[config.mk]
export PLATFORM = asap7
export DESIGN_NAME = btn_debouncer
export DESIGN_NICKNAME = d
export VERILOG_FILES = /design/src/rtl/debounce_pkg.sv /design/src/rtl/debounce_chan.sv /design/src/rtl/btn_debouncer.sv
export SDC_FILE = /design/constraint.sdc
export NUM_CORES = 1
export LEC_CHECK = 0
export BUFFER_PORTS_ARGS = -buffer_cell BUFx3_ASAP7_75t_R
export CAP_MARGIN = 30
export CELL_PAD_IN_SITES_DETAIL_PLACEMENT = 1
export CELL_PAD_IN_SITES_GLOBAL_PLACEMENT = 1
export CORE_ASPECT_RATIO = 0.75
export CORE_MARGIN = 1
export CORE_UTILIZATION = 47
export CORNER = TC
export CTS_CLUSTER_SIZE = 28
export DETAILED_ROUTE_END_ITERATION = 10
export HOLD_SLACK_MARGIN = 12.0
export PLACE_DENSITY = 0.82
export SYNTH_ARGS = -nofsm -noshare
export SYNTH_HDL_FRONTEND = slang
export SYNTH_HIERARCHICAL = 1
export SYNTH_MINIMUM_KEEP_SIZE = 0
export SYNTH_SLANG_ARGS = --single-unit
[constraint.sdc]
# times in ps, capacitances in fF
create_clock -name clk -period 305 [get_ports clk]
set_input_delay 61 -clock clk [delete_from_list [all_inputs] [get_ports clk]]
set_output_delay 61 -clock clk [all_outputs]
set_load 5 [all_outputs]
[src/rtl/debounce_pkg.sv]
// Shared definitions for the push-button debouncer: per-channel FSM state encoding and the
// counter-width helper.
package debounce_pkg;

  typedef enum logic [1:0] {
    StIdle       = 2'd0,
    StArmPress   = 2'd1,
    StHeld       = 2'd2,
    StArmRelease = 2'd3
  } deb_state_e;

  // Counter must hold values 0..stable_cnt inclusive.
  function automatic int unsigned cnt_w(input int unsigned stable_cnt);
    return (stable_cnt < 1) ? 1 : $clog2(stable_cnt + 1);
  endfunction

endpackage

[src/rtl/debounce_chan.sv]
// One debounce channel: FSM plus stability counter, advanced only on sample ticks.
// Emits a registered level and single-cycle press/release pulses.
module debounce_chan
  import debounce_pkg::*;
#(
  parameter int unsigned STABLE_CNT = 4
) (
  input  logic clk,
  input  logic rst,
  input  logic s_i,
  input  logic tick_i,
  output logic level_o,
  output logic press_o,
  output logic release_o
);

  localparam int unsigned CntW = cnt_w(STABLE_CNT);
  localparam logic [CntW-1:0] CntMax = CntW'(STABLE_CNT);
  localparam logic [CntW-1:0] CntOne = CntW'(1);

  deb_state_e state_q, state_d;
  logic [CntW-1:0] cnt_q, cnt_d, cnt_inc;
  logic level_q, level_d;
  logic press_q, press_d;
  logic release_q, release_d;

  always_comb begin
    state_d   = state_q;
    cnt_d     = cnt_q;
    press_d   = 1'b0;
    release_d = 1'b0;
    cnt_inc   = cnt_q + CntOne;
    if (tick_i) begin
      unique case (state_q)
        StIdle: begin
          if (s_i) begin
            if (STABLE_CNT == 1) begin
              state_d = StHeld;
              press_d = 1'b1;
            end else begin
              state_d = StArmPress;
              cnt_d   = CntOne;
            end
          end
        end
        StArmPress: begin
          if (!s_i) begin
            state_d = StIdle;
            cnt_d   = '0;
          end else if (cnt_inc == CntMax) begin
            state_d = StHeld;
            cnt_d   = '0;
            press_d = 1'b1;
          end else begin
            cnt_d = cnt_inc;
          end
        end
        StHeld: begin
          if (!s_i) begin
            if (STABLE_CNT == 1) begin
              state_d   = StIdle;
              release_d = 1'b1;
            end else begin
              state_d = StArmRelease;
              cnt_d   = CntOne;
            end
          end
        end
        StArmRelease: begin
          if (s_i) begin
            state_d = StHeld;
            cnt_d   = '0;
          end else if (cnt_inc == CntMax) begin
            state_d   = StIdle;
            cnt_d     = '0;
            release_d = 1'b1;
          end else begin
            cnt_d = cnt_inc;
          end
        end
      endcase
    end
    // Level is derived from the next state so it moves together with the state register.
    level_d = (state_d == StHeld) || (state_d == StArmRelease);
  end

  always_ff @(posedge clk or posedge rst) begin
    if (rst) begin
      state_q   <= StIdle;
      cnt_q     <= '0;
      level_q   <= 1'b0;
      press_q   <= 1'b0;
      release_q <= 1'b0;
    end else begin
      state_q   <= state_d;
      cnt_q     <= cnt_d;
      level_q   <= level_d;
      press_q   <= press_d;
      release_q <= release_d;
    end
  end

  assign level_o   = level_q;
  assign press_o   = press_q;
  assign release_o = release_q;

endmodule

[src/rtl/btn_debouncer.sv]
// Multi-channel button conditioner: synchronises the slow divider clock into a sample tick,
// synchronises the raw buttons and debounces each channel independently.
module btn_debouncer
  import debounce_pkg::*;
#(
  parameter int unsigned N_BTN       = 5,
  parameter int unsigned STABLE_CNT  = 4,
  parameter int unsigned SYNC_STAGES = 2
) (
  input  logic             clk,
  input  logic             rst,
  input  logic             sample_clk_i,
  input  logic [N_BTN-1:0] btn_raw_i,
  output logic [N_BTN-1:0] btn_level_o,
  output logic [N_BTN-1:0] btn_press_o,
  output logic [N_BTN-1:0] btn_release_o
);

  logic [SYNC_STAGES-1:0]            samp_sync_q;
  logic                              samp_edge_q;
  logic [SYNC_STAGES-1:0][N_BTN-1:0] btn_sync_q;
  logic                              tick;

  // Index 0 is the stage closest to the asynchronous input.
  always_ff @(posedge clk or posedge rst) begin
    if (rst) begin
      samp_sync_q <= '0;
      samp_edge_q <= 1'b0;
      btn_sync_q  <= '0;
    end else begin
      samp_sync_q <= {samp_sync_q[SYNC_STAGES-2:0], sample_clk_i};
      samp_edge_q <= samp_sync_q[SYNC_STAGES-1];
      btn_sync_q  <= {btn_sync_q[SYNC_STAGES-2:0], btn_raw_i};
    end
  end

  assign tick = samp_sync_q[SYNC_STAGES-1] & ~samp_edge_q;

  for (genvar g = 0; g < N_BTN; g++) begin : g_chan
    debounce_chan #(
      .STABLE_CNT(STABLE_CNT)
    ) u_chan (
      .clk      (clk),
      .rst      (rst),
      .s_i      (btn_sync_q[SYNC_STAGES-1][g]),
      .tick_i   (tick),
      .level_o  (btn_level_o[g]),
      .press_o  (btn_press_o[g]),
      .release_o(btn_release_o[g])
    );
  end

endmodule

Word-level counts from Yosys, hierarchy flattened

Cells that the tools add are included.

Logic and storage cells: 196
Input bits: 8
Register bits after elaboration: 53

Bitwise operators: 2
Multiplexer cells: 105
Reductions and logical operators: 15
$add $sub $neg: 5
Equality and inequality tests: 40

Operators with widths:

| operator                                                         | number |
|---|---|
| 3-bit two-way mux                                                | 25 |
| 2-bit two-way mux                                                | 35 |
| 3-bit case mux with 4 select lines                               | 5 |
| 2-bit == test (second input constant)                            | 20 |
| 2-bit case mux with 4 select lines                               | 5 |
| 1-bit two-way mux                                                | 35 |
| 2-bit inequality test (second input constant)                    | 10 |
| 3-bit by 1-bit adder with 3-bit output (second input constant)   | 5 |
| 3-bit == test (second input constant)                            | 5 |
| 3-bit AND reduction                                              | 5 |
| 2-bit by 1-bit == test with 1-bit output (second input constant) | 5 |
| 2-bit zero test                                                  | 5 |
| 1-bit logical OR                                                 | 5 |
| 1-bit bitwise AND                                                | 1 |
| 1-bit NOT                                                        | 1 |

Depth between registers and ports, before layout

Gate-level depths: netlist of the first run.

Word-level depth: 8
Depth in mapped cells: 6
Gate-level depth less buffers: 6

By module

Netlist of the first run, hierarchy kept.

Modules (own cells, without submodules):

| module        | area each (sq um) | cells each | seq. area each (sq um) | times used |
|---|---|---|---|---|
| debounce_chan | 4.957             | 36         | 2.654                  | 5 |
| btn_debouncer | 5.730             | 28         | 4.928                  | 1 |

Worst setup path after synthesis of the first run

OpenSTA, ideal clock, no wires.

Kind: register to register
From: register samp_sync_q[1]
To: register g_chan[0].u_chan.press_q
Clock period less this slack: 247.4 ps
Data arrival time: 227.3 ps
Buffers on the path: 0
Path slack: 57.6 ps
Stages on the path, launching flop included: 7
Cell sequence: DFFASRHQNx1 INVx4 AND2x4 INVx2 OR5x1 INVx1 AND3x2

Longest elaborated chain between the ends: 2

RTL lines:

| element                      | RTL line            | source |
|---|---|---|
| from (decl)                  | btn_debouncer.sv:19 | `logic [SYNC_STAGES-1:0] samp_sync_q;` |
| from (signal assigned)       | btn_debouncer.sv:31 | `samp_sync_q <= {samp_sync_q[SYNC_STAGES-2:0], sample_clk_i};` |
| 1-bit bitwise AND            | btn_debouncer.sv:37 | `assign tick = samp_sync_q[SYNC_STAGES-1] & ~samp_edge_q;` |
| net tick                     | btn_debouncer.sv:22 | `logic tick;` |
| 1-bit two-way mux            | debounce_chan.sv:33 | `if (tick_i) begin` |
| net g_chan[0].u_chan.press_d | debounce_chan.sv:24 | `logic press_q, press_d;` |
| to (signal assigned)         | debounce_chan.sv:98 | `press_q <= press_d;` |
| to (decl)                    | debounce_chan.sv:24 |  |

The timed path passes the listed nets, and every way through them passes these cells.
A chain may end at the register's enable or synchronous reset.

Worst setup path after layout of the first run

From: register samp_sync_q[1]
To: register g_chan[2].u_chan.press_q

Longest elaborated chain between the ends: 2

RTL lines:

| element                      | RTL line |
|---|---|
| 1-bit bitwise AND            | btn_debouncer.sv:37 |
| net tick                     | btn_debouncer.sv:22 |
| 1-bit two-way mux            | debounce_chan.sv:33 |
| net g_chan[2].u_chan.press_d | debounce_chan.sv:24 |
| to (signal assigned)         | debounce_chan.sv:98 |
| to (decl)                    | debounce_chan.sv:24 |

The timed path passes the listed nets, and every way through them passes these cells.

==> results of run 1 <==
## timing repair
action,CTS,global route
hold buffers,9,4
hold endpoints to repair,6,11
gates resized for setup,0,0
## worst paths after layout
path / startpoint / to / slack [ps] / depth (start not counted)
hold reg to reg: samp_sync_q[0] / samp_sync_q[1] / 42 / 1
max in group asynchronous: rst / btn_sync_q[9] / 233 / 3
hold / removal: btn_raw_i[0] / btn_sync_q[0] / 29 / 3
setup / recovery: samp_sync_q[1] / g_chan[2].u_chan/press_o / 39 / 6
min in group asynchronous: rst / g_chan[0].u_chan/level_o / 30 / 3
setup reg to reg: samp_sync_q[1] / g_chan[2].u_chan/press_o / 39 / 6
## power groups by stage
stage | Combinational (mW) | Clock (mW) | Sequential, mW
floorplan | 0.153 | 0 | 0.246
global placement | 0.181 | 0 | 0.253
detailed placement | 0.184 | 0 | 0.253
CTS | 0.186 | 0.0791 | 0.248
global route | 0.197 | 0.0832 | 0.251
finish | 0.187 | 0.0781 | 0.248
## final cells by class
type	count	area [um2]	area share, %
Sequential cell	48	18.2	48.8
Multi-Input combinational cell	86	8.89	23.9
Inverter	68	3.16	8.49
Timing Repair Buffer	36	2.96	7.94
Tie cell	48	2.10	5.63
Tap cell	50	1.46	3.91
Clock buffer	5	0.365	0.978
Clock inverter	2	0.146	0.391
## per-layer routing
metal  share of wire [%]  track usage [%]  vias to the layer above
M7                     0                0                        -
M6                     0                0                        0
M5                   1.6             1.37                        0
M4                   7.5             2.68                       17
M3                    52             14.2                       85
M2                    38             14.1                     1089
M1                     -                -                      760
## stage by stage
| step | std cells | instance area [um2] | total power, mW | setup slack (ps) | hold slack, ps |
|---|---|---|---|---|---|
| 3_5_place_dp | 323 | 35.8 | 0.437 | 49.7 | 47.5 |
| 4_1_cts | 339 | 37.0 | 0.513 | 41.5 | 12.1 |
| 5_1_grt | 343 | 37.3 | 0.531 | 31.6 | 25.3 |
| 3_3_place_gp | 323 | 35.8 | 0.433 | 55.6 | 47.0 |
| 6_report | 343 | 37.3 | 0.513 | 38.6 | 28.9 |
| 2_1_floorplan | 250 | 32.4 | 0.399 | 57.6 | 46.6 |
## tightest hold or removal path, stage by stage
cell and delay (ps):
BUFx2 15, BUFx3 16, BUFx2 17
## flip-flops by register name (all words and copies together), names as in the netlist
signal,flops
samp_sync_q,2
g_chan.u_chan/cnt_q,15
samp_edge_q,1
g_chan.u_chan/level_o,5
g_chan.u_chan/release_o,5
btn_sync_q,10
g_chan.u_chan/press_o,5
g_chan.u_chan/state_q,5
## synth_stat cells
master / instances
OR2x2: 5
AO21x1: 5
NOR2x1: 5
AO32x1: 5
INVx2: 10
OA211x2: 5
AND3x1: 5
OR3x1: 10
OAI21x1: 5
AND2x2: 5
INVx4: 1
TIEHIx1: 6
OR5x1: 5
DFFASRHQNx1: 48
XNOR2x2: 5
OA21x2: 20
AND3x2: 5
AND2x4: 1
INVx1: 57
## kinds of logic after synthesis
kind of cell,share of synthesized area (%)
other,0.860
AND/OR/NAND/NOR,12.7
buffers and inverters,10.4
flip-flops,59.6
AO/OA/AOI/OAI,13.9
XOR/XNOR,2.63
==> summary.md, run 1 <==
| Metric | Value |
|---|---|
| TNS Setup | 0 ps |
| Max Clk Rate | 3.75 GHz |
| Synth unique cells | 19 |
| Final-report hold violation count | 0 |
| Setup Crit Path Kind | flop to flop |
| Synth Warn # | 37 |
| Root Buffer | BUFx2 |
| Skew-Pair Late Insertion Delay | ~57 ps |
| Setup bufs post-CTS | 0 |
| Number of port buffers | 22 |
| Vias in the first global route | 1871 |
| Residual DRC | 0 |
| Worst setup SP type | flop |
| Total grt overflow | 0 |
| Tightest Pin Transition | 103 ps |
| Final nets | 301 |
| Area contributors post-synth | DFFASRHQNx1 (60%), INVx1 (8.2%), OA21x2 (6.7%) |
| Mapped Cells | 208 |
| Largest net degree at the start of global routing | 21 |
| Psw | 0.199 mW |
| Max Root-Sink Buffers | 2 |
| Routed wl M4 | 38 um |
| RD Place Congestion | 0.555 |
| Worst path max stage delay | between 70 and 80 ps |
| Flops & latches, synth | 48 |
| Synth Cell Area | a little over 30 um2 |
| FILL cells | 467 |
| Worst Clk Skew | 6.24 ps |
| Clock-pin transition on the worst setup and hold timing paths | 44 ps |
| Slew Viols, Final | 0 |
| CP bufs+invs | 3 |
| P&R area growth vs syn | 22.2% |
| Worst setup EP type | flop |
| Vias/cell | 5.69 |
| DRT M2 WL | 195 um |
| Number of max-cap violations | 0 |
| H-Tree Level Count | 2 |
| Layout cell share with drive strength beyond 1 | 34.1% |
| Maximum fanout along the worst path | 20 |
| Detail Route Antenna Nets | 0 |
| Crit path max-delay family | simple AND/OR/NAND/NOR gates |
| CTS Sinks | 48 |
| Design internal power | 0.314 mW |
| Worst min path class | primary input to flop |
| Seq/Total Area, Yosys | roughly three fifths |
| Initial core utilization | 49.0% |
| HPWL Detailed | 381 um |
| Tmin final | 266 ps |
| Die width | ~11 um |
| First-pass GRT wire length | about 850 um |
| I/O pin total | 23 |
| Peak supply drop | between 3000 and 4000 uV |
| CP Data Required Time | roughly 350 ps |
| Final period utilization | 87.4% |
| CORE AREA | 62.3 um2 |
| RSZ-0062 raised after global routing | false |
| Final antenna diode count | 0 |
| CTS tree | done |
| CP max-delay cell | DFFASRHQNx1 |
| Pwr Density | 13800 nW/um2 |
| Most common cell after layout, fill and taps aside | INVx1 |
| Clock power frac | 15.2% |
| CP cell instances | INVx4 > AND2x4 > INVx2 > OR5x1 > INVx1 > AND3x2 |
| Yosys top cell by area | DFFASRHQNx1 |
| Average wire per standard cell | 1.48 um |
| Cts bufs inserted | 5 |
| M3 WL | 266 um |
| Status | completed |
| Fin util | between 50% and 60% |
| Rows | 25 |
| Detailed-route wire length | 508 um |
| Logic pwr share | 36.5% |
| LEAKAGE | 24.4 nW |
| Vias | 1951 |
| Switching share of power | 38.8% |
| Synth top area share | 59.6% |
| Die area | 101 um2 |
| GRT Overall Usage | 6.65% |
| Die H | 8.98 um |
| Starting DRT DRC Count | 61 |
| Commonest non-fill, non-tap cells in the layout | INVx1 (57), DFFASRHQNx1 (48), TIEHIx1 (48) |
| Final setup violation count | 0 |
| Seq pwr share | 48.3% |
| First-pass DRT Iterations | 3 |
| Avg Inst Size Synth | 0.147 um2 |
| WP data arrival | 307 ps |
| Slew HR | 67.7% |
No activity file was read; power rests on OpenSTA's default activity.
==> run 2: changes to the inputs <==
--- a/config.mk
+++ b/config.mk
@@ -13,6 +13,7 @@
 export CORE_MARGIN = 1
 export CORE_UTILIZATION = 47
 export CORNER = TC
+export CTS_BUF_LIST = BUFx16f_ASAP7_75t_R
 export CTS_CLUSTER_SIZE = 28
 export DETAILED_ROUTE_END_ITERATION = 10
 export HOLD_SLACK_MARGIN = 12.0
==> summary.md, run 2 (synthesis results as in run 1) <==
| Metric | Value |
|---|---|
| Worst setup EP type | flop |
| CP max-delay cell | DFFASRHQNx1 |
| Slew HR | 67.6% (-0.15 points) |
| Starting DRT DRC Count | 60 (-1.6%) |
| RSZ-0062 raised after global routing | false |
| Tightest Pin Transition | 104 ps (+0.478 ps) |
| Final-report hold violation count | 0 (unchanged) |
| Final setup violation count | 0 (unchanged) |
| CORE AREA | 62.3 um2 (unchanged) |
| Detail Route Antenna Nets | 0 (unchanged) |
| Peak supply drop | 4880 uV (+45%) |
| Logic pwr share | 29.7% (-6.8 points) |
| HPWL Detailed | 381 um (unchanged) |
| Biggest regs | g_chan.u_chan/cnt_q (15), btn_sync_q (10) |
| Setup bufs post-CTS | 0 (unchanged) |
| Detailed-route wire length | 498 um (-2.0%) |
| Slew Viols, Final | 0 (unchanged) |
| Post-Place Cells | 323 (unchanged) |
| Post-route cell area | 37.6 um2 (+0.78%) |
| Crit path max-delay family | simple AND/OR/NAND/NOR gates |
| CTS tree | done |
| Placed cell areas | 35.8 um2 (unchanged) |
| M3 WL | 249 um (-6.4%) |
| Vias in the first global route | 1845 (-1.4%) |
| Largest net degree at the start of global routing | 21 (unchanged) |
| Tmin final | 263 ps (-3.89 ps) |
| First-pass GRT wire length | 839 um (-1.3%) |
| CTS Sinks | 48 (unchanged) |
| Clock power frac | 29.9% (+15 points) |
| Setup Crit Path Kind | flop to flop |
| Final antenna diode count | 0 (unchanged) |
| Non-Filler Instances | 330 (-3.8%) |
| Post-CTS sizing | 0 (unchanged) |
| Worst Clk Skew | 2.75 ps (-3.49 ps) |
| Vias/cell | 5.86 (+3.1%) |
| Skew-Pair Late Insertion Delay | 41 ps (-15 ps) |
| I/O pin total | 23 (unchanged) |
| Rows | 25 (unchanged) |
| P&R area growth vs syn | 23.1% |
| Final Worst Setup Slack | 42.5 ps (+3.89 ps) |
| Dpl ws | 49.7 ps (unchanged) |
| Max Root-Sink Buffers | 2 (unchanged) |
| Clock-pin transition on the worst setup and hold timing paths | 12 ps (-32 ps) |
| Seq pwr share | 40.3% (-8.0 points) |
| Tot Pwr | 0.622 mW (+21%) |
| Most common cell after layout, fill and taps aside | INVx1 |
| Sequential cell area | 18.2 um2 (unchanged) |
| Die area | 101 um2 (unchanged) |
| Vias | 1935 (-0.82%) |
| CP cell instances | INVx4 > AND2x4 > INVx2 > OR5x1 > INVx1 > AND3x2 |
| Root Buffer | BUFx16f |
| Worst path max stage delay | 68 ps (-8 ps) |
| Die H | 8.98 um (unchanged) |
| Design internal power | 0.411 mW (+31%) |
| Cts bufs inserted | 5 (unchanged) |
| Area of the multi-input gates | 8.89 um2 (unchanged) |
| CP Data Required Time | 327 ps (-18 ps) |
| Switching share of power | 33.8% (-4.9 points) |
| LEAKAGE | 25.7 nW (+5.5%) |
| Final nets | 288 (-4.3%) |
| H-Tree Level Count | 2 (unchanged) |
| RD Place Congestion | 0.555 (unchanged) |
| Most flop-heavy register | g_chan.u_chan/cnt_q |
| Average wire per standard cell | 1.51 um (+1.9%) |
| Die width | 11.3 um (unchanged) |
| FILL cells | 444 (-4.9%) |
| Status | completed |
| Max Clk Rate | 3.81 GHz (+1.5%) |
| Commonest non-fill, non-tap cells in the layout | INVx1 (57), DFFASRHQNx1 (48), TIEHIx1 (48) |
| Number of port buffers | 22 (unchanged) |
| DRT M2 WL | 197 um (+1.0%) |
| GRT Overall Usage | 6.65% (unchanged) |
| First-pass DRT Iterations | 2 (-1) |
| Layout cell share with drive strength beyond 1 | 31.1% (-3.1 points) |
| Routed wl M4 | 40 um (+5.3%) |
| TNS Setup | 0 ps (unchanged) |
| Final period utilization | 86.1% (-1.3 points) |
| WP data arrival | 285 ps (-22 ps) |
| Initial core utilization | 49.0% (unchanged) |
| Number of max-cap violations | 0 (unchanged) |
| Pwr Density | 16500 nW/um2 (+20%) |
| CP bufs+invs | 3 (unchanged) |
| Worst setup SP type | flop |
| Residual DRC | 0 (unchanged) |
| Maximum fanout along the worst path | 20 (unchanged) |
| Max reg flops | 15 (unchanged) |
| Psw | 0.210 mW (+5.7%) |
| Total grt overflow | 0 (unchanged) |
| Hold-fix buffers, CTS | 0 (-9) |
| Worst min path class | primary input to flop |
-- run 2: path summary, 6_finish.rpt --
kind	startpoint	end	slack, ps	depth (start not counted)
worst max-delay path	samp_sync_q[1]	g_chan[2].u_chan/press_o	42	6
worst min-delay path	btn_raw_i[0]	btn_sync_q[0]	20	1
worst max register to register	samp_sync_q[1]	g_chan[2].u_chan/press_o	42	6
worst min register to register	samp_sync_q[0]	samp_sync_q[1]	46	1
max in group asynchronous	rst	samp_sync_q[0]	232	2
min in group asynchronous	rst	g_chan[3].u_chan/cnt_q[1]	36	2
-- run 2: area by class of cell --
| type | instances | area share (%) |
|---|---|---|
| tap | 50 | 3.88 |
| multi-input combinational | 86 | 23.7 |
| clock inverter | 2 | 0.388 |
| timing repair buffer | 23 | 5.36 |
| tie | 48 | 5.59 |
| sequential | 48 | 48.4 |
| inverter | 68 | 8.42 |
| clock buffer | 5 | 4.27 |
-- run 2: per-stage QoR --
stage	utilization [%]	hold slack, ps
2_1_floorplan	-	46.6
3_3_place_gp	57.5	47.0
3_5_place_dp	57.5	47.5
4_1_cts	60.3	20.2
5_1_grt	60.3	18.8
6_report	60.3	19.7
-- run 2: metal layers --
layer  vias up  GRT usage, %  share of wire, %
M1         734             -                 -
M2        1085          14.4                40
M3          96          13.5                50
M4          20          2.48               8.0
M5           0          2.14               2.2
M6           0             0                 0
M7           -             0                 0
-- run 2: power by group through the flow --
stage | Sequential [mW] | Combinational [mW] | Clock (mW)
global placement | 0.253 | 0.181 | 0
detailed placement | 0.253 | 0.184 | 0
floorplan | 0.246 | 0.153 | 0
CTS | 0.251 | 0.185 | 0.188
finish | 0.251 | 0.185 | 0.186
global route | 0.254 | 0.194 | 0.192
==> run 3: changes to the inputs <==
--- a/config.mk
+++ b/config.mk
@@ -5,7 +5,7 @@
 export SDC_FILE = /design/constraint.sdc
 export NUM_CORES = 1
 export LEC_CHECK = 0
-export BUFFER_PORTS_ARGS = -buffer_cell BUFx3_ASAP7_75t_R
+export BUFFER_PORTS_ARGS = -buffer_cell BUFx4_ASAP7_75t_R
 export CAP_MARGIN = 30
 export CELL_PAD_IN_SITES_DETAIL_PLACEMENT = 1
 export CELL_PAD_IN_SITES_GLOBAL_PLACEMENT = 1
==> summary.md, run 3 (synthesis results as in run 1) <==
| Metric | Value |
|---|---|
| Post-CTS sizing | 0 (unchanged) |
| Worst min path class | primary input to flop |
| Status | completed |
| H-Tree Level Count | 2 (unchanged) |
| Final setup violation count | 0 (unchanged) |
| Vias | 1937 (+0.10%) |
| First-pass DRT Iterations | 2 (unchanged) |
| Skew-Pair Late Insertion Delay | 41 ps (about the same) |
| TNS Setup | 0 ps (unchanged) |
| Rows | 25 (unchanged) |
| Tightest Pin Transition | 108 ps (+3.69 ps) |
| Dpl ws | 48.1 ps (-1.57 ps) |
| WP data arrival | 281 ps (-4 ps) |
| Commonest non-fill, non-tap cells in the layout | INVx1 (57), DFFASRHQNx1 (48), TIEHIx1 (48) |
| RR Startpoint | samp_sync_q[1] |
| Pwr Density | 16400 nW/um2 (-0.59%) |
| M3 WL | 248 um (-0.40%) |
| Detailed-route wire length | 501 um (+0.60%) |
| Hold-fix buffers, CTS | 0 (unchanged) |
| First-pass GRT wire length | 832 um (-0.83%) |
| CTS tree | done |
| RD Place Congestion | 0.556 (about the same) |
| Worst setup EP type | flop |
| Final period utilization | 84.3% (-1.7 points) |
| CP cell instances | INVx4 > AND2x4 > INVx2 > OR5x1 > INVx1 > AND3x2 |
| Placed cell areas | 36.1 um2 (+0.90%) |
| Root Buffer | BUFx16f |
| Max Root-Sink Buffers | 2 (unchanged) |
| Residual DRC | 0 (unchanged) |
| Number of max-cap violations | 0 (unchanged) |
| Total grt overflow | 0 (unchanged) |
| Crit path max-delay family | simple AND/OR/NAND/NOR gates |
| Worst Clk Skew | 2.59 ps (-0.155 ps) |
| Tot Pwr | 0.623 mW (+0.18%) |
| Most common cell after layout, fill and taps aside | INVx1 |
| Vias in the first global route | 1809 (-2.0%) |
| Final nets | 288 (unchanged) |
| DRT M2 WL | 213 um (+8.1%) |
| Hold Crit Start | btn_raw_i[0] |
| Layout cell share with drive strength beyond 1 | 31.1% (unchanged) |
| Max reg flops | 15 (unchanged) |
| RSZ-0062 raised after global routing | false |
| Detail Route Antenna Nets | 0 (unchanged) |
| I/O pin total | 23 (unchanged) |
| CP bufs+invs | 3 (unchanged) |
| GRT Overall Usage | 6.55% (-0.096 points) |
| P&R area growth vs syn | 24.1% |
| Setup bufs post-CTS | 0 (unchanged) |
| Number of port buffers | 22 (unchanged) |
| Die H | 8.98 um (unchanged) |
| Maximum fanout along the worst path | 20 (unchanged) |
| Clock-pin transition on the worst setup and hold timing paths | 12 ps (about the same) |
| HPWL Detailed | 385 um (+0.97%) |
| Biggest regs | g_chan.u_chan/cnt_q (15), btn_sync_q (10) |
| Routed wl M4 | 28 um (-30%) |
| Worst setup SP type | flop |
| Final antenna diode count | 0 (unchanged) |
| Slew Viols, Final | 0 (unchanged) |
| Beginning of the critical path | samp_sync_q[1] |
| LEAKAGE | 26.2 nW (+1.8%) |
| Worst hold margin | 28.8 ps (+9.08 ps) |
| CP max-delay cell | DFFASRHQNx1 |
| FF-to-FF setup slack | 48 ps (+5 ps) |
| Peak supply drop | 5600 uV (+15%) |
| Worst path max stage delay | 66 ps (-2 ps) |
| Final-report hold violation count | 0 (unchanged) |
| Slew HR | 66.4% (-1.2 points) |
| Vias/cell | 5.87 (+0.10%) |
| Die width | 11.3 um (unchanged) |
| Max Clk Rate | 3.89 GHz (+2.1%) |
| Setup Crit Path Kind | flop to flop |
| Average wire per standard cell | 1.52 um (+0.60%) |
| Post-route cell area | 37.9 um2 (+0.78%) |
| CTS Sinks | 48 (unchanged) |
| CP Data Required Time | 328 ps (about the same) |
| Starting DRT DRC Count | 73 (+22%) |
| Tmin final | 257 ps (-5.28 ps) |
| Die area | 101 um2 (unchanged) |
| Largest net degree at the start of global routing | 21 (unchanged) |
| CORE AREA | 62.3 um2 (unchanged) |
| Final Worst Setup Slack | 47.7 ps (+5.28 ps) |
| Initial core utilization | 49.0% (unchanged) |
| Cts bufs inserted | 5 (unchanged) |
| Most flop-heavy register | g_chan.u_chan/cnt_q |
[run 3: cell type report]
cell class	instances	area (um2)
fill	435	24.5
sequential	48	18.2
multi-input combinational	86	8.89
inverter	68	3.16
timing repair buffer	23	2.33
tie	48	2.10
clock buffer	5	1.60
tap	50	1.46
clock inverter	2	0.117
[run 3: final timing paths]
kind | to | cells past startpoint
max in group asynchronous | btn_sync_q[2] | 2
min reg2reg | samp_sync_q[1] | 1
min in group asynchronous | g_chan[0].u_chan/press_o | 2
min | btn_sync_q[0] | 1
max reg2reg | g_chan[4].u_chan/press_o | 6
max | g_chan[4].u_chan/press_o | 6
[run 3: power breakdown]
part           leakage, nW  total (mW)  internal [mW]  switching [mW]
clock network         2.66       0.183          0.115          0.0678
logic                 15.7       0.188         0.0938          0.0942
registers             7.85       0.252          0.205          0.0475
total                 26.2       0.623          0.413           0.209
[run 3: per-layer routing]
layer / share of wire, % / track usage [%] / vias to the layer above
M1: - / - / 734
M2: 43 / 14.9 / 1095
M3: 50 / 12.8 / 89
M4: 5.6 / 2.40 / 19
M5: 2.2 / 1.97 / 0
M6: 0 / 0 / 0
M7: 0 / 0 / -
[run 3: metrics by stage]
| stage | util (%) | instances |
|---|---|---|
| 2_1_floorplan | - | 250 |
| 3_3_place_gp | 58.0 | 323 |
| 3_5_place_dp | 58.0 | 323 |
| 4_1_cts | 60.7 | 330 |
| 5_1_grt | 60.7 | 330 |
| 6_report | 60.7 | 330 |
[run 3: worst reg2reg max path, stage delays in order (launching register included)]
cell	delay, ps
DFFASRHQNx1	66
INVx4	12
AND2x4	39
INVx2	16
OR5x1	59
INVx1	20
AND3x2	29
